==> src/rtl/dff_mem_ctrl.sv <==
// Flip-flop register-file scratch memory with valid/ready requests, registered read responses
// and a clear sweep that zeroes every word. Optional byte enables via DFF_MEM_BYTE_WE_EN.
//
// state | meaning
// CLEAR | sweep writes zero to one word per cycle; requests blocked, busy high
// IDLE  | accepts single-word reads and writes; clr restarts the sweep
module dff_mem_ctrl #(
  parameter int DATA_W = 8,
  parameter int ADDR_W = 4,
  parameter int DEPTH  = 16
) (
  input  logic                                          clk,
  input  logic                                          rst,
  input  logic                                          req_valid,
  output logic                                          req_ready,
  input  logic                                          req_we,
  input  logic [ADDR_W-1:0]                             req_addr,
  input  logic [DATA_W-1:0]                             req_wdata,
  input  logic [((DATA_W/8 > 0) ? DATA_W/8 : 1)-1:0]    req_be,
  input  logic                                          clr,
  output logic                                          busy,
  output logic                                          rsp_valid,
  output logic [DATA_W-1:0]                             rsp_rdata,
  output logic                                          rsp_err
);

  localparam int              BE_W    = (DATA_W/8 > 0) ? DATA_W/8 : 1;
  localparam int              IDX_W   = (DEPTH > 1) ? $clog2(DEPTH) : 1;
  localparam logic [ADDR_W:0] DEPTH_C = (ADDR_W+1)'(DEPTH);
  localparam logic [ADDR_W:0] LAST_C  = (ADDR_W+1)'(DEPTH-1);

  typedef enum logic {
    CLEAR = 1'b0,
    IDLE  = 1'b1
  } state_t;

  state_t            state;
  logic [ADDR_W:0]   ptr;
  logic [DATA_W-1:0] mem [DEPTH];

  logic             in_range;
  logic             accept;
  logic [IDX_W-1:0] addr_idx;
  logic [IDX_W-1:0] ptr_idx;

  assign in_range  = {1'b0, req_addr} < DEPTH_C;
  assign req_ready = (state == IDLE) && !clr;
  assign accept    = req_valid && req_ready;
  assign addr_idx  = req_addr[IDX_W-1:0];
  assign ptr_idx   = ptr[IDX_W-1:0];

  always_ff @(posedge clk) begin
    if (rst) begin
      state     <= CLEAR;
      ptr       <= '0;
      busy      <= 1'b1;
      rsp_valid <= 1'b0;
      rsp_rdata <= '0;
      rsp_err   <= 1'b0;
    end else begin
      rsp_valid <= 1'b0;
      rsp_err   <= 1'b0;
      case (state)
        CLEAR: begin
          ptr <= ptr + 1'b1;
          if (ptr == LAST_C) begin
            state <= IDLE;
            busy  <= 1'b0;
          end
        end
        IDLE: begin
          if (clr) begin
            state <= CLEAR;
            ptr   <= '0;
            busy  <= 1'b1;
          end else if (accept && !req_we) begin
            rsp_valid <= 1'b1;
            rsp_err   <= !in_range;
            rsp_rdata <= in_range ? mem[addr_idx] : '0;
          end
        end
        default: state <= CLEAR;
      endcase
    end
  end

  // Storage is never reset directly; the sweep is what zeroes it.
  always_ff @(posedge clk) begin
    if (!rst) begin
      if (state == CLEAR) begin
        mem[ptr_idx] <= '0;
      end else if (accept && req_we && in_range) begin
`ifdef DFF_MEM_BYTE_WE_EN
        for (int i = 0; i < BE_W; i++) begin
          if (req_be[i]) mem[addr_idx][8*i +: 8] <= req_wdata[8*i +: 8];
        end
`else
        mem[addr_idx] <= req_wdata;
`endif
      end
    end
  end

`ifndef DFF_MEM_BYTE_WE_EN
  // Byte enables stay on the port list for pin compatibility only.
  logic unused_be;
  assign unused_be = ^req_be;
`endif

endmodule

==> config.mk <==
export PLATFORM = asap7
export DESIGN_NAME = dff_mem_ctrl
export DESIGN_NICKNAME = d
export VERILOG_FILES = /design/src/rtl/dff_mem_ctrl.sv
export SDC_FILE = /design/constraint.sdc
export NUM_CORES = 1
export LEC_CHECK = 0
export BUFFER_PORTS_ARGS = -buffer_cell BUFx2_ASAP7_75t_R
export CORE_ASPECT_RATIO = 1.5
export CORE_UTILIZATION = 45
export CORNER = WC
export CTS_CLUSTER_SIZE = 20
export DETAILED_ROUTE_END_ITERATION = 8
export GPL_ROUTABILITY_DRIVEN = 0
export SETUP_SLACK_MARGIN = 50.0
export SYNTH_ARGS = -nofsm -noshare
export SYNTH_HDL_FRONTEND = slang
export SYNTH_SLANG_ARGS = --single-unit
==> constraint.sdc <==
# times in ps, capacitances in fF
create_clock -name clk -period 700 [get_ports clk]
set_input_delay 35 -clock clk [delete_from_list [all_inputs] [get_ports clk]]
set_output_delay 35 -clock clk [all_outputs]
set_load 1 [all_outputs]
==> asap7_excerpts/config.mk <==
# Some lines of asap7/config.mk
# The design's config.mk overrides what is set with ?=.
export DONT_USE_CELLS          = *x1p*_ASAP7* *xp*_ASAP7*
export DONT_USE_CELLS          += SDF* ICG*
export MIN_ROUTING_LAYER       ?= M2
export MIN_CLK_ROUTING_LAYER   ?= M4
export MAX_ROUTING_LAYER       ?= M7
==> asap7_excerpts/tech.lef <==
# Some lines of asap7/lef/asap7_tech_1x_201209.lef
LAYER M1
  TYPE ROUTING ;
  DIRECTION VERTICAL ;
  PITCH 0.036 ;
  WIDTH 0.018 ;
END M1
LAYER M2
  TYPE ROUTING ;
  DIRECTION HORIZONTAL ;
  WIDTH 0.018 ;
  PITCH 0.045 0.036 ;
END M2
LAYER M3
  TYPE ROUTING ;
  DIRECTION VERTICAL ;
  PITCH 0.036 ;
  WIDTH 0.018 ;
END M3
LAYER M4
  TYPE ROUTING ;
  DIRECTION HORIZONTAL ;
  PITCH 0.048 ;
  WIDTH 0.024 ;
END M4
LAYER M5
  TYPE ROUTING ;
  DIRECTION VERTICAL ;
  PITCH 0.048 ;
  WIDTH 0.024 ;
END M5
LAYER M6
  TYPE ROUTING ;
  DIRECTION HORIZONTAL ;
  PITCH 0.064 ;
  WIDTH 0.032 ;
END M6
LAYER M7
  TYPE ROUTING ;
  DIRECTION VERTICAL ;
  PITCH 0.064 ;
  WIDTH 0.032 ;
  TYPE ROUTING ;
  DIRECTION VERTICAL ;
END M7
# Some lines of asap7/lef/asap7sc7p5t_28_R_1x_220121a.lef
SITE asap7sc7p5t
  CLASS CORE ;
  SIZE 0.054 BY 0.270 ;
END asap7sc7p5t
==> asap7_excerpts/setRC.tcl <==
# Some lines of asap7/setRC.tcl
# kohm/um and fF/um, for estimates until the routed wires are extracted.
set_layer_rc -layer M2 -resistance 4.62311E-02 -capacitance 1.84542E-01
set_layer_rc -layer M3 -resistance 3.63251E-02 -capacitance 1.53955E-01
set_layer_rc -layer M4 -resistance 2.03083E-02 -capacitance 1.89434E-01
set_layer_rc -layer M5 -resistance 1.93005E-02 -capacitance 1.71593E-01
set_layer_rc -layer M6 -resistance 1.18619E-02 -capacitance 1.76146E-01
set_layer_rc -layer M7 -resistance 1.25311E-02 -capacitance 1.47030E-01
set_wire_rc -signal -resistance 3.23151E-02 -capacitance 1.73323E-01
set_wire_rc -clock -resistance 5.13971E-02 -capacitance 1.44549E-01
==> asap7_excerpts/cells.lib <==
/* An excerpt, not the whole library; the values are those that the flow read. It holds, for a
   selection of cell families, the type with the most instances after synthesis (run 1). Some cells
   of the worst setup path after synthesis (run 1) are included. Delay tables are given for some
   arcs of that path, cut to the rows and columns near its slews and loads. Of an arc's conditions,
   only those that set its delay on the path are kept. Further tables are examples, with their first
   few index points only. Units and nominal conditions, the same in each file, are given once. Other
   cells, attributes and tables are omitted. */
/* asap7/lib/NLDM/asap7sc7p5t_AO_RVT_SS_nldm_211120.lib.gz */
library (asap7sc7p5t_AO_RVT_SS_nldm_211120) {
  delay_model : table_lookup;
  capacitive_load_unit (1,ff);
  leakage_power_unit : "1pW";
  time_unit : "1ps";
  voltage_unit : "1V";
  nom_temperature : 100;
  nom_voltage : 0.63;
  operating_conditions (PVT_0P63V_100C) {
    process : 1;
    temperature : 100;
    voltage : 0.63;
  }
  cell (AO21x1_ASAP7_75t_R) {
    area : 0.08748;
    leakage_power () {
      value : 1595.57;
    }
    pin (Y) {
      direction : output;
      function : "(A1 * A2) + (B)";
    }
    pin (A1) {
      direction : input;
      capacitance : 0.514506;
      rise_capacitance : 0.514506;
      fall_capacitance : 0.50706;
    }
    pin (A2) {
      direction : input;
      capacitance : 0.528252;
      rise_capacitance : 0.528014;
      fall_capacitance : 0.528252;
    }
    pin (B) {
      direction : input;
      capacitance : 0.529141;
      rise_capacitance : 0.525341;
      fall_capacitance : 0.529141;
    }
  }
}
/* asap7/lib/NLDM/asap7sc7p5t_INVBUF_RVT_SS_nldm_220122.lib.gz */
library (asap7sc7p5t_INVBUF_RVT_SS_nldm_211120) {
  lu_table_template (delay_template_7x7_x1) {
    variable_1 : input_net_transition;
    variable_2 : total_output_net_capacitance;
  }
  cell (BUFx12f_ASAP7_75t_R) {
    area : 0.26244;
    pin (Y) {
      direction : output;
      function : "A";
      timing () {
        related_pin : "A";
        timing_sense : positive_unate;
        timing_type : combinational;
        cell_fall (delay_template_7x7_x1) {
          index_1 ("10, 20, 40");
          index_2 ("5.76, 11.52");
          values ( \
            "25.4986, 28.969", \
            "29.0593, 32.5401", \
            "35.9052, 39.4659" \
          );
        }
      }
    }
    pin (A) {
      direction : input;
      capacitance : 2.17579;
      rise_capacitance : 2.17579;
      fall_capacitance : 2.17482;
    }
  }
}
/* asap7/lib/NLDM/asap7sc7p5t_OA_RVT_SS_nldm_211120.lib.gz */
library (asap7sc7p5t_OA_RVT_SS_nldm_211120) {
  lu_table_template (delay_template_7x7_x1) {
    variable_1 : input_net_transition;
    variable_2 : total_output_net_capacitance;
  }
  cell (OA21x2_ASAP7_75t_R) {
    area : 0.10206;
    leakage_power () {
      value : 2495.68;
    }
    pin (Y) {
      direction : output;
      function : "(A1 * B) + (A2 * B)";
    }
    pin (A1) {
      direction : input;
      capacitance : 0.513005;
      rise_capacitance : 0.508331;
      fall_capacitance : 0.513005;
    }
    pin (A2) {
      direction : input;
      capacitance : 0.542924;
      rise_capacitance : 0.542924;
      fall_capacitance : 0.542145;
    }
    pin (B) {
      direction : input;
      capacitance : 0.531608;
      rise_capacitance : 0.531608;
      fall_capacitance : 0.525547;
    }
  }
  cell (OA33x2_ASAP7_75t_R) {
    area : 0.1458;
    pin (Y) {
      direction : output;
      function : "(A1 * B1) + (A1 * B2) + (A1 * B3) + (A2 * B1) + (A2 * B2) + (A2 * B3) + (A3 * B1) + (A3 * B2) + (A3 * B3)";
      timing () {
        related_pin : "A1";
        timing_sense : positive_unate;
        timing_type : combinational;
        when : "(!A2 * !A3 * B1 * B2 * !B3)";
        cell_fall (delay_template_7x7_x1) {
          index_1 ("10, 20, 40");
          index_2 ("1.44, 2.88");
          values ( \
            "63.6733, 70.6392", \
            "65.6444, 72.6223", \
            "69.1472, 76.1587" \
          );
        }
      }
    }
    pin (A1) {
      direction : input;
      capacitance : 0.47547;
      rise_capacitance : 0.475469;
      fall_capacitance : 0.47547;
    }
    pin (A2) {
      direction : input;
      capacitance : 0.447283;
      rise_capacitance : 0.447283;
      fall_capacitance : 0.445937;
    }
    pin (A3) {
      direction : input;
      capacitance : 0.509;
      rise_capacitance : 0.509;
      fall_capacitance : 0.501864;
    }
    pin (B1) {
      direction : input;
      capacitance : 0.507334;
      rise_capacitance : 0.502964;
      fall_capacitance : 0.507334;
    }
    pin (B2) {
      direction : input;
      capacitance : 0.487607;
      rise_capacitance : 0.484076;
      fall_capacitance : 0.487607;
    }
    pin (B3) {
      direction : input;
      capacitance : 0.543279;
      rise_capacitance : 0.543279;
      fall_capacitance : 0.542943;
    }
  }
}
/* asap7/lib/NLDM/asap7sc7p5t_SEQ_RVT_SS_nldm_220123.lib */
library (asap7sc7p5t_SEQ_RVT_SS_nldm_220123) {
  lu_table_template (delay_template_7x7) {
    variable_1 : input_net_transition;
    variable_2 : total_output_net_capacitance;
  }
  power_lut_template (passive_power_template_7x1) {
    variable_1 : input_transition_time;
  }
  cell (DFFHQNx1_ASAP7_75t_R) {
    area : 0.2916;
    leakage_power () {
      value : 3148.24;
    }
    pin (QN) {
      direction : output;
      function : "IQN";
      timing () {
        related_pin : "CLK";
        timing_sense : non_unate;
        timing_type : rising_edge;
        cell_fall (delay_template_7x7) {
          index_1 ("5, 10, 20");
          index_2 ("0.72, 1.44, 2.88");
          values ( \
            "68.9433, 77.2515, 90.3294", \
            "70.7562, 79.0601, 92.1511", \
            "74.375, 82.6789, 95.7604" \
          );
        }
      }
    }
    pin (CLK) {
      direction : input;
      capacitance : 0.446638;
      rise_capacitance : 0.446567;
      fall_capacitance : 0.446638;
      internal_power () {
        when : "(!D * !QN)";
        fall_power (passive_power_template_7x1) {
          index_1 ("5, 10");
          values ( \
            "0.451302, 0.449199" \
          );
        }
      }
    }
    pin (D) {
      direction : input;
      capacitance : 0.524726;
      rise_capacitance : 0.524726;
      fall_capacitance : 0.518657;
    }
    ff (IQN,IQNN) {
      clocked_on : "CLK";
      next_state : "!D";
    }
  }
}
/* asap7/lib/NLDM/asap7sc7p5t_SIMPLE_RVT_SS_nldm_211120.lib.gz */
library (asap7sc7p5t_SIMPLE_RVT_SS_nldm_211120) {
  lu_table_template (delay_template_7x7_x1) {
    variable_1 : input_net_transition;
    variable_2 : total_output_net_capacitance;
  }
  cell (NAND2x1_ASAP7_75t_R) {
    area : 0.08748;
    leakage_power () {
      value : 1019.9;
    }
    pin (Y) {
      direction : output;
      function : "(!A) + (!B)";
      timing () {
        related_pin : "B";
        timing_sense : negative_unate;
        timing_type : combinational;
        cell_rise (delay_template_7x7_x1) {
          index_1 ("5, 10, 20, 40");
          index_2 ("0.72, 1.44");
          values ( \
            "12.3744, 17.2705", \
            "13.9611, 18.9133", \
            "17.548, 22.3197", \
            "23.1055, 29.3877" \
          );
        }
      }
    }
    pin (A) {
      direction : input;
      capacitance : 0.924899;
      rise_capacitance : 0.924899;
      fall_capacitance : 0.89242;
    }
    pin (B) {
      direction : input;
      capacitance : 0.924444;
      rise_capacitance : 0.924352;
      fall_capacitance : 0.924444;
    }
  }
  cell (OR5x2_ASAP7_75t_R) {
    area : 0.13122;
    pin (Y) {
      direction : output;
      function : "(A) + (B) + (C) + (D) + (E)";
      timing () {
        related_pin : "A";
        timing_sense : positive_unate;
        timing_type : combinational;
        cell_fall (delay_template_7x7_x1) {
          index_1 ("10, 20, 40, 80");
          index_2 ("1.44, 2.88");
          values ( \
            "75.4099, 83.5566", \
            "77.0327, 85.1928", \
            "81.0107, 89.154", \
            "90.7668, 98.7626" \
          );
        }
      }
    }
    pin (A) {
      direction : input;
      capacitance : 0.482378;
      rise_capacitance : 0.482378;
      fall_capacitance : 0.475361;
    }
    pin (B) {
      direction : input;
      capacitance : 0.432073;
      rise_capacitance : 0.428502;
      fall_capacitance : 0.432073;
    }
    pin (C) {
      direction : input;
      capacitance : 0.430421;
      rise_capacitance : 0.424835;
      fall_capacitance : 0.430421;
    }
    pin (D) {
      direction : input;
      capacitance : 0.432765;
      rise_capacitance : 0.425255;
      fall_capacitance : 0.432765;
    }
    pin (E) {
      direction : input;
      capacitance : 0.470521;
      rise_capacitance : 0.460639;
      fall_capacitance : 0.470521;
    }
  }
}
-- Word-level counts from Yosys, hierarchy flattened
Memory sizes are Yosys's and may differ from the RTL's. A register that Yosys moved wholly into a read port is not among the register bits.
Index checks and enable logic that the tools add are counted.
- flip-flop bits (word level): 8
- bits in writable memories: 128
- input bits: 18
- output and inout port bits: 12
- word-level logic and storage cells: 40
- memories kept: 1
- add/sub/neg operators: 1
- eq/ne operators: 3
- mux-type cells: 19
- bitwise logic cells: 2
- reductions and logical operators: 10
- memories (memory ; depth ; width ; read ports ; clocked after Yosys merged registers in ; wr ports ; line ; RTL):
    mem ; 16 ; 8 ; 1 ; 1 ; 1 ; 39 ; logic [DATA_W-1:0] mem [DEPTH];
- operators with widths (operator ; number):
    2-to-1 mux 1 bit ; 13
    case mux 5 bit (2 select lines) ; 1
    2-to-1 mux 8 bit ; 1
    OR reduction 8 bit ; 1
    adder 5 x 1 -> 5 bit (second input constant) ; 1
    == test 5 x 4 -> 1 bit (second input constant) ; 1
    2-to-1 mux 5 bit ; 1
    logical AND 1 bit ; 4
    2-to-1 mux 4 bit ; 1
    != test 2 bit (second input constant) ; 2
    case mux 1 bit (2 select lines) ; 2
    AND reduction 3 bit ; 1
    OR reduction 3 bit ; 1
    zero test 1 bit ; 2
    NOT 1 bit ; 2
    AND reduction 2 bit ; 1

-- Logic depth before layout (Yosys ltp)
Gate-level depths: netlist (run 1).
- depth in word-level cells: 10
- gate-level depth with buffers: 9
- mapped depth without buffers: 6

-- Least setup slack after synthesis (run 1)
OpenSTA, ideal clock, no wires.
- path type: register -> register
- start point: register state
- end point: memory mem[11][5]
- setup time: 28.3 ps
- arrival time: 409.5 ps
- required time: 671.7 ps
- path slack: 262.2 ps
- cell stages (with the launch flop): 9
- buffers on the path: 4
- clock period less this slack: 437.8 ps
- cell sequence: DFFHQNx1 -> BUFx6f -> OR5x2 -> BUFx6f -> OA33x2 -> BUFx6f -> BUFx12f -> NAND2x1 -> OA21x2
- cells in the longest elaborated chain, start to end: 9
- elaborated cells between the ends (all ways): 14
- classes of those cells: mux (10); reduce/logical (4)
- ends and longest elaborated chain (element ; line ; RTL):
    start, declared ; 37 ; state_t state;
    start signal, assigned ; 54 ; state <= CLEAR;
    start signal, assigned ; 67 ; state <= IDLE;
    start signal, assigned ; 73 ; state <= CLEAR;
    logical AND 1 bit ; 47 ; assign req_ready = (state == IDLE) && !clr;
    logical AND 1 bit ; 48 ; assign accept = req_valid && req_ready;
    logical AND 1 bit ; 92 ; end else if (accept && req_we && in_range) begin
    2-to-1 mux 1 bit ; 92 ;
    2-to-1 mux 1 bit ; 90 ; if (state == CLEAR) begin
    2-to-1 mux 1 bit ; 89 ; if (!rst) begin
    2-to-1 mux 1 bit (implied by the code) ; 98 ; mem[addr_idx] <= req_wdata;
    OR reduction 8 bit (no source line) ; - ;
    2-to-1 mux 8 bit (no source line) (tied with other cells) ; - ;
    end, declared ; 39 ;
Several ways; a longest one is shown, not always the timed one.

-- Worst setup path after layout (run 1)
- start point: register ptr[2]
- end point: memory mem[15][7]
- cells in the longest elaborated chain, start to end: 1
- ends and longest elaborated chain (element ; line ; RTL):
    start, declared ; 38 ; logic [ADDR_W:0] ptr;
    start signal, assigned ; 65 ; ptr <= ptr + 1'b1;
    2-to-1 mux 4 bit (no source line) ; - ;
Every way passes these cells.

-- Cells and area after synthesis (run 1), for the excerpt's cell types
- instances and area (library cell ; number ; area (um^2)):
    DFFHQNx1 ; 144 ; 41.990
    NAND2x1 ; 119 ; 10.410
    OA21x2 ; 97 ; 9.900
    AO21x1 ; 86 ; 7.523
    OA33x2 ; 12 ; 1.750
    BUFx12f ; 9 ; 2.362
    OR5x2 ; 1 ; 0.131
    types not in the excerpt (30) ; 298 ; 27.731
    all cells ; 766 ; 101.798

-- Slew, load and delay along the worst setup path after synthesis (run 1)
OpenSTA, ideal clock, no wires.
- path type: register -> register
- launch clock arrival: 0.0 ps
- arcs (library cell ; timing arc ; edges ; input slew (ps) ; output load (fF) ; cell delay (ps) ; output arrival (ps)):
    DFFHQNx1 ; CLK to QN ; rise to fall ; 0.0 ; 1.12 ; 71.7 ; 71.7
    BUFx6f ; A to Y ; fall to fall ; 35.8 ; 8.27 ; 40.1 ; 111.8
    OR5x2 ; A to Y ; fall to fall ; 21.5 ; 2.54 ; 83.6 ; 195.4
    BUFx6f ; A to Y ; fall to fall ; 39.4 ; 5.35 ; 38.4 ; 233.8
    OA33x2 ; A1 to Y ; fall to fall ; 16.9 ; 1.12 ; 63.5 ; 297.3
    BUFx6f ; A to Y ; fall to fall ; 25.1 ; 7.72 ; 35.9 ; 333.2
    BUFx12f ; A to Y ; fall to fall ; 20.4 ; 6.13 ; 29.4 ; 362.6
    NAND2x1 ; B to Y ; fall to rise ; 13.1 ; 0.53 ; 13.8 ; 376.4
    OA21x2 ; B to Y ; rise to rise ; 26.2 ; 0.52 ; 33.1 ; 409.5
- arrival time: 409.5 ps
- required time: 671.7 ps
- path slack: 262.2 ps

==> results of run 1 <==
## cells in the mapped netlist (all sizes together)
master,n,share of area (%)
AND3,12,1.0
AND5,1,0.11
AO221,17,2.4
AO21,86,7.4
OR3,11,0.99
INV,38,1.7
AND2,65,5.6
OA22,1,0.14
OAI22,8,1.1
OA33,12,1.7
NAND2,119,10
AND4,4,0.40
OAI21,2,0.23
OA211,14,1.6
OA21,97,9.7
OR4,2,0.23
OR2,13,1.1
BUF,69,7.8
NOR2,35,3.1
XNOR2,2,0.32
DFFHQN,144,41
AO22,1,0.13
AOI22,7,1.0
TIELO,1,0.043
AOI21,1,0.11
OR5,2,0.24
AO32,2,0.23
## power groups by stage
stage                     combinational (uW)  sequential, uW  clock (uW)
after floorplan                         85.0             258           0
after global placement                  88.3             260           0
after detailed placement                89.1             260           0
after CTS                               90.0             254         212
after global routing                    94.7             256         219
final                                   89.9             254         211
## final cells by class
class,instances,area [um^2],share of cell area (%)
clock buffers,29,5.86,5.51
clock inverters,3,0.248,0.233
inverters,38,1.74,1.63
multi-input cells,514,50.1,47.1
flip-flops and latches,144,42.0,39.5
well taps,134,3.91,3.67
tie cells,1,0.0437,0.0411
repair buffers,34,2.52,2.37
## worst paths after layout
check	from	depth (start not counted)	end	slack, ps
min reg2reg	mem[7][2]	2	mem[7][2]	97
max	ptr[2]	5	mem[15][7]	179
max reg2reg	ptr[2]	5	mem[15][7]	179
min	req_wdata[3]	3	mem[9][3]	8
## routing by layer
layer	up-vias	track usage, %	wire [um]
M1	2565	-	-
M2	3561	18.4	796
M3	316	18.6	1050
M4	29	2.09	132
M5	0	2.33	37
M6	0	0	0
M7	-	0	0
## state kept, by name, indices dropped and copies added, names as in the netlist
signal     flops
ptr            5
rsp_rdata      8
mem          128
rsp_valid      1
state          1
busy           1
## through the flow
step / setup slack, ps / area [um^2] / power, uW / util (%)
after global placement: 194 / 99.9 / 348 / 45.3
after floorplan: 262 / 102 / 343 / -
after detailed placement: 188 / 99.9 / 349 / 45.3
after CTS: 184 / 106 / 557 / 48.2
final: 179 / 106 / 555 / 48.2
after global routing: 158 / 106 / 570 / 48.2
## cells by family (layout without fill, tap and decap cells)
logic type	Yosys count	after routing	share of synthesized area [%]
AO/OA/AOI/OAI	248	248	25.9
AND/OR/NAND/NOR	264	264	23.0
other	1	1	0.0430
buffers and inverters	107	104	9.52
flip-flops	144	144	41.2
XOR/XNOR	2	2	0.315
## worst register-to-register path, stage by stage (launching register included)
cell and delay (ps):
DFFHQNx1 127, INVx1 81, AND5x1 87, AO22x1 126, NOR2x1 50, AO21x1 40
==> flow_summary.toml, run 1 <==
[setup_path]
crit_path_start_kind = "flip-flop"
path_buf_inv = 1
crit_fanout = 16
slowest_stage = "DFFHQNx1"
critPathKind = "flip-flop to flip-flop"
crit_arrival_ps = 637
slowest_delay_ps = 127
required_ps = 815
worstPathCellList = "INVx1, AND5x1, AO22x1, NOR2x1, AO21x1"
endpoint_kind = "flip-flop"
cp_top_family = "compound AO/OA/AOI/OAI gates"

[clock_tree]
cts.sinks = 144
postCtsSetupBuffers = 0
ctsResizeCount = 0
clockBufferDepth = 2
cts_buffers = 17
clockRootBuffer = "BUFx4"
cts_tree = "built"
h-tree-depth = 4
cts_hold_buf = 5
path_clk_slew_ps = 23
clk_latency_ps = 125

[power]
p_leak_uw = 1.25
peakVddDrop_mv = 1.77
p_sw_uw = 125
p_seq_share_pct = 45.8
combPwrFrac_pct = 16.2
p_clk_share_pct = 38.0
p_int_uw = 428
power_density_nw_per_um2 = 5220
switching_share_pct = 22.6

[timing]
skew_ps = 7.72
period_minus_slack_ps = 521
setup_viol = 0
max-slew-margin-rel_pct = 25.4
post-route-period-util_pct = 74.5
worst_pin_slew_ps = 239
hold_viol = 0
fin_setup_tns_ps = 0
fmax_mhz = 1920
rsz0062_at_grt = "no"
fin_hold_ws_ps = 7.53
drv_slew = 0

[logic_synthesis]
ys_seq_elements = 144
seq_area_frac_synth_pct = 41.2
postSynthCellCount = 766
syn_area_um2 = 102
synth_nets = 784
yosysWarnings = 1
syn_area_per_cell_um2 = 0.133
ys_types = 37

[global_route]
grt_pass1_wl_mm = 3.13
grt_pass1_vias = 6070
grt_max_degree = 46
track_usage_pct = 8.58
grt_overflow_total = 0

[routing]
antenna_left = 0
dr.first_iter.drc_count = 173
vias = 6471
finalWirelength_mm = 2.01
drt_first_pass_iters = 4
vias_per_cell = 7.21
routedWlPerCell_um = 2.24
drc_errors = 0

[die]
num_rows = 67
start_util_pct = 46.1
fp.dieH_um = 20.4
fp.coreArea_um2 = 221
die_w_um = 14.3
pin_count = 30
dieArea_um2 = 292

[run]
maxCapViolations = 0

[layout]
antenna_cells = 0
mostFrequentLayoutCell = "DFFHQNx1"
fin_cells = 897
syn2layout_area_growth_pct = 4.50
nets = 768
n_fill_cell = 1130
final_cell_mix = "DFFHQNx1, NAND2x1, OA21x2, AO21x1, AND2x2"
drive_gt1_share_pct = 36.4

[status]
status = "finished clean"

[place]
io_buffers = 27
dp_hpwl_mm = 1.33
place_inst = 860

[worst_hold_path]
hold_path.class = "primary input to flip-flop"
(Power assumes the default switching activity.)
==> inputs of run 2 (changes only) <==
--- a/config.mk
+++ b/config.mk
@@ -5,6 +5,7 @@
 export SDC_FILE = /design/constraint.sdc
 export NUM_CORES = 1
 export LEC_CHECK = 0
+export ABC_AREA = 1
 export BUFFER_PORTS_ARGS = -buffer_cell BUFx2_ASAP7_75t_R
 export CORE_ASPECT_RATIO = 1.5
 export CORE_UTILIZATION = 45
@@ -12,6 +13,7 @@
 export CTS_CLUSTER_SIZE = 20
 export DETAILED_ROUTE_END_ITERATION = 8
 export GPL_ROUTABILITY_DRIVEN = 0
+export PLACE_DENSITY = 0.66
 export SETUP_SLACK_MARGIN = 50.0
 export SYNTH_ARGS = -nofsm -noshare
 export SYNTH_HDL_FRONTEND = slang
==> constraint.sdc (replaced) <==
# times in ps, capacitances in fF
create_clock -name clk -period 475 [get_ports clk]
set_input_delay 23.75 -clock clk [delete_from_list [all_inputs] [get_ports clk]]
set_output_delay 23.75 -clock clk [all_outputs]
set_load 1 [all_outputs]
==> run 2 against run 1 <==
- setup slack got worse by 150 ps
- combinational power fell by 22%
- clock power rose by 52%
- design area rose by 24%
- first-iteration DRC count fell by 16%
- final cell count rose by 29%
- synthesized area rose by 13%
- maximum frequency rose by 17%
- total power rose by 22%
- non-clock buffer count rose by 81
==> flow_summary.toml, run 2 <==
[power]
p_seq_share_pct = 42.1
p_int_uw = 519
p_clk_share_pct = 47.4
peakVddDrop_mv = 1.93
total_power_uw = 675
power_density_nw_per_um2 = 5110
combPwrFrac_pct = 10.4
switching_share_pct = 22.9
p_leak_uw = 1.71
p_sw_uw = 154

[logic_synthesis]
synth_ff_type = "DFFHQNx1"
yosys.area_share.xor_xnor_pct = 0
seq_area_frac_synth_pct = 36.5
syn_area_um2 = 115
synthAdderAreaFrac_pct = 0
ys_types = 23
synth_comb_area_leader = "compound AO/OA/AOI/OAI gates"
synthSimpleGateAreaFrac_pct = 9.83
ys_top_cells_by_area = "DFFHQNx1, OAI21x1, AO21x1"
async_flop_share_pct = 0
synth_area_leader_cell = "DFFHQNx1"
synth_nets = 946
postSynthCellCount = 928
yosys-top-cells-count = "OAI21x1, INVx1, DFFHQNx1, AO21x1, BUFx2"
ys_seq_elements = 144
synth_compound_area_share_pct = 43.1
yosysWarnings = 1
yosysTopAreaCellShare_pct = 36.5
syn_area_per_cell_um2 = 0.124
synth.most_common_cell = "OAI21x1"

[die]
num_rows = 72
fp.coreArea_um2 = 253
pin_count = 30
fp.dieH_um = 21.6
die_w_um = 15.1
start_util_pct = 45.5
dieArea_um2 = 325

[global_route]
grt_max_degree = 79
track_usage_pct = 9.86
grt_pass1_vias = 7290
grt_overflow_total = 0
grt_pass1_wl_mm = 3.91

[layout]
nets = 1017
mostFrequentLayoutCell = "OAI21x1"
final_cell_mix = "OAI21x1, INVx1, DFFHQNx1, AO21x1, BUFx2"
reg.largest.list = "mem (128), rsp_rdata (8), ptr (5)"
largest_register_ffs = 128
fin_cells = 1156
antenna_cells = 0
syn2layout_area_growth_pct = 14.8
drive_gt1_share_pct = 22.1
max_flop_register = "mem"

[clock_tree]
cts.sinks = 144
cts_tree = "built"
clk_latency_ps = 128
h-tree-depth = 4
path_clk_slew_ps = 23
cts_buffers = 17
clockBufferDepth = 2
clockRootBuffer = "BUFx4"

[timing]
post-route-period-util_pct = 93.5
max-slew-margin-rel_pct = 6.63
setup_ws_ps = 30.8
setup_viol = 0
fin_setup_tns_ps = 0
period_minus_slack_ps = 444
skew_ps = 7.93
worst_pin_slew_ps = 299
rsz0062_at_grt = "yes"
fin_hold_ws_ps = 6.57
drv_slew = 0
hold_viol = 0
fmax_mhz = 2250

[place]
io_buffers = 27
dp_hpwl_mm = 1.73
pre_cts_slack_ps = 3.09
place_inst = 1085

[status]
status = "finished clean"

[setup_path]
critPathKind = "flip-flop to flip-flop"
r2r_slack_ps = 31
crit_arrival_ps = 544
slowest_stage = "DFFHQNx2"
cp_common_cell = "BUFx6f"
required_ps = 575
crit_fanout = 8
worstPathCellList = "NOR3x2, BUFx6f, NAND3x2, OAI21x1, BUFx3, NOR2x2, BUFx6f, NAND2x2, BUFx6f, OAI21x1"
endpoint_kind = "flip-flop"
crit_path_start_kind = "flip-flop"
slowest_delay_ps = 106

[worst_hold_path]
hold_path.class = "primary input to flip-flop"

[routing]
antenna_left = 0
vias_per_cell = 7.01
drc_errors = 0
vias = 8108
finalWirelength_mm = 2.56
routedWlPerCell_um = 2.21
drt_first_pass_iters = 4
dr.first_iter.drc_count = 146

[run]
maxCapViolations = 0
[run 2: critical path: cells and delay by family, from the launching register on]
| kind | cells | cell delay, ps |
|---|---|---|
| flip-flops | 1 | 106 |
| AND/OR/NAND/NOR | 4 | 96 |
| AO/OA/AOI/OAI | 2 | 55 |
| buffers and inverters | 4 | 152 |
[run 2: what timing repair did]
| item | in CTS | in global routing |
|---|---|---|
| resized for setup | 12 | 19 |
| gates cloned | 0 | 1 |
| hold buffers | 17 | 2 |
| setup buffers | 11 | 8 |
| pin swaps | 47 | 17 |
| endpoints found under the setup margin | 128 | 128 |
| endpoints found under the hold margin | 32 | 9 |
[run 2: power groups by stage]
stage                     logic (uW)  registers [uW]  clock network, uW
after floorplan                 53.5             294                  0
after global placement          62.8             294                  0
after detailed placement        63.0             294                  0
after CTS                       66.4             284                323
after global routing            72.7             284                333
final                           70.2             284                320
[run 2: logic make-up after synthesis]
family | after synthesis
AOI/OAI and AO/OA | 456
DFF | 144
and+or+nand+nor | 103
other | 1
buffers and inverters | 224
[run 2: final cells by class]
class	instances	area, um^2
clock buffers	29	6.04
clock inverters	3	0.219
fillers	1275	121
inverters	161	7.30
multi-input cells	559	61.3
flip-flops and latches	144	42.0
well taps	144	4.20
tie cells	1	0.0437
repair buffers	115	10.9
[run 2: stage by stage]
step / instance area, um^2 / utilization [%]
after global routing: 132 / 52.2
after CTS: 130 / 51.4
final: 132 / 52.2
after floorplan: 116 / -
after detailed placement: 121 / 47.9
after global placement: 121 / 47.9
[run 2: path summary, 6_finish.rpt]
path	cells past startpoint	endpoint	startpoint
setup / recovery	10	mem[4][0]	state
hold / removal	5	ptr[1]	clr
setup reg to reg	10	mem[4][0]	state
hold reg to reg	1	busy	busy
[run 2: routing by layer]
metal | GRT usage [%] | up-vias | wire length, um
M1 | - | 3181 | -
M2 | 20.9 | 4526 | 934
M3 | 22.3 | 374 | 1400
M4 | 1.71 | 27 | 173
M5 | 2.59 | 0 | 48
M6 | 0 | 0 | 0
M7 | 0 | - | 0
==> inputs of run 3 (changes only) <==
==> constraint.sdc (replaced) <==
# times in ps, capacitances in fF
create_clock -name clk -period 475 [get_ports clk]
set_input_delay 0 -clock clk [delete_from_list [all_inputs] [get_ports clk]]
set_output_delay 0 -clock clk [all_outputs]
set_load 1 [all_outputs]
==> run 3 against run 2 <==
- maximum frequency is 1.9% lower
- final cell count is 1.2% higher
- design area up 1.1%
- register-to-register slack worse by 8 ps
- combinational power grew 2%
- first-iteration DRC count is 29% lower
- clock skew shrank 0.22 ps
- setup slack worse by 8.4 ps
- sequential cell count did not move
- critical path depth did not move
- wire length grew 0.70%
- worst hold slack improved by 0.25 ps
- critical path type unchanged
- largest cell class unchanged
- largest power group unchanged
==> flow_summary.toml, run 3 (synthesis results as in run 2) <==
[power]
p_int_uw = 518
combPwrFrac_pct = 10.6
power_density_nw_per_um2 = 5040
p_clk_share_pct = 47.1
p_seq_share_pct = 42.3
peakVddDrop_mv = 1.70
p_leak_uw = 1.74
p_sw_uw = 153
switching_share_pct = 22.8

[setup_path]
crit_path_start_kind = "flip-flop"
critPathKind = "flip-flop to flip-flop"
endpoint_kind = "flip-flop"
required_ps = 574
slowest_delay_ps = 118
r2r_slack_ps = 22
crit_fanout = 8
slowest_stage = "DFFHQNx2"
reg2reg_to = "mem[15][7]"
crit_arrival_ps = 552
cp_top_family = "buffers and inverters"
worstPathCellList = "NOR3x2, BUFx2, AOI21x1, INVx2, OAI21x1, NOR2x2, BUFx6f, NAND2x2, BUFx6f, OAI21x1"
rr_worst_depth = 10
path_buf_inv = 4
r2r-start = "state"

[global_route]
grt_pass1_wl_mm = 3.98
grt_pass1_vias = 7362
track_usage_pct = 10.0
grt_max_degree = 79
grt_overflow_total = 0

[layout]
syn2layout_area_growth_pct = 16.0
fin_util_pct = 52.8
drive_gt1_share_pct = 23.3
nets = 1031
fin_cells = 1170
largest_register_ffs = 128
final_cell_mix = "OAI21x1, INVx1, DFFHQNx1, AO21x1, BUFx2"
antenna_cells = 0
reg.largest.list = "mem (128), rsp_rdata (8), ptr (5)"
mostFrequentLayoutCell = "OAI21x1"
post-route-cell-area_um2 = 134
max_flop_register = "mem"

[die]
dieArea_um2 = 325
num_rows = 72
pin_count = 30
die_w_um = 15.1
fp.dieH_um = 21.6
start_util_pct = 45.5
fp.coreArea_um2 = 253

[routing]
routedWlPerCell_um = 2.20
wirelength_m2_um = 905
vias_per_cell = 6.91
finalWirelength_mm = 2.58
m4_length_um = 151
drt_first_pass_iters = 3
antenna_left = 0
wl_m3_mm = 1.47
vias = 8087
dr.first_iter.drc_count = 103
drc_errors = 0

[clock_tree]
cts.sinks = 144
cts_tree = "built"
h-tree-depth = 4
clk_latency_ps = 127
path_clk_slew_ps = 23
clockRootBuffer = "BUFx4"
cts_buffers = 17
clockBufferDepth = 2

[timing]
skew_ps = 7.71
hold_viol = 0
worst_pin_slew_ps = 263
fin_hold_ws_ps = 6.81
rsz0062_at_grt = "yes"
max-slew-margin-rel_pct = 17.8
post-route-period-util_pct = 95.3
setup_viol = 0
fmax_mhz = 2210
period_minus_slack_ps = 453
drv_slew = 0
fin_setup_tns_ps = 0

[run]
maxCapViolations = 0

[worst_hold_path]
min_to = "mem[0][5]"
min-delay-start = "req_wdata[5]"
hold_path.class = "primary input to flip-flop"
hold_depth = 5

[place]
place_inst = 1084
post_dp_cell_area_um2 = 121
dp_hpwl_mm = 1.71
io_buffers = 27

[status]
status = "finished clean"
==> run 3: cell count changes in the layout (fill, tap and decap cells not counted), sizes merged <==
cell,delta
BUF,+14
==> run 3: area by class of cell <==
cell class / count / area, um^2
Fill cell: 1316 / 119
Multi-Input combinational cell: 559 / 61.3
Sequential cell: 144 / 42.0
Timing Repair Buffer: 129 / 12.5
Inverter: 161 / 7.26
Clock buffer: 29 / 5.98
Tap cell: 144 / 4.20
Clock inverter: 3 / 0.219
Tie cell: 1 / 0.0437
==> run 3: power by group through the flow <==
stage / Clock (uW) / Sequential (uW) / Combinational [uW]
floorplan: 0 / 294 / 53.5
global placement: 0 / 294 / 63.3
detailed placement: 0 / 294 / 63.4
CTS: 320 / 284 / 69.6
global route: 329 / 284 / 74.4
finish: 317 / 284 / 71.6
==> run 3: worst max-delay path by stage <==
stage	from	to	slack, ps	cells after the start
finish	state	mem[15][7]	22	10
global route	state	mem[15][7]	11	10
CTS	state	mem[3][7]	23	7
detailed placement	state	mem[8][3]	14	9
global placement	state	mem[10][0]	14	9
floorplan	state	mem[0][7]	47	7
==> run 3: repair_timing <==
| action | 4_1_cts | 5_1_grt |
|---|---|---|
| hold endpoints to repair | 144 | 37 |
| hold buffers | 31 | 3 |
| gates resized for setup | 17 | 17 |
| pin swaps | 50 | 21 |
| setup buffers | 15 | 4 |
| cloned | 1 | 0 |
| setup endpoints to repair | 128 | 128 |
==> run 3: tightest hold or removal path: stages <==
cell and delay (ps):
BUFx2 23, BUFx2 28, NAND2x1 16, BUFx3 62, OAI21x1 23
==> run 3: routing by layer <==
metal  global-route usage (%)  vias up  share of wire [%]
M1                          -     3209                  -
M2                       20.4     4546                 35
M3                       23.5      303                 57
M7                          0        -                  0
M4                       1.66       29                5.9
M5                       2.59        0                1.7
M6                          0        0                  0
==> run 3: metrics by stage <==
| stage | power, uW | setup slack (ps) |
|---|---|---|
| floorplan | 347 | 46.9 |
| global placement | 357 | 14.3 |
| detailed placement | 357 | 14.2 |
| CTS | 674 | 22.8 |
| global route | 688 | 10.9 |
| finish | 673 | 22.4 |
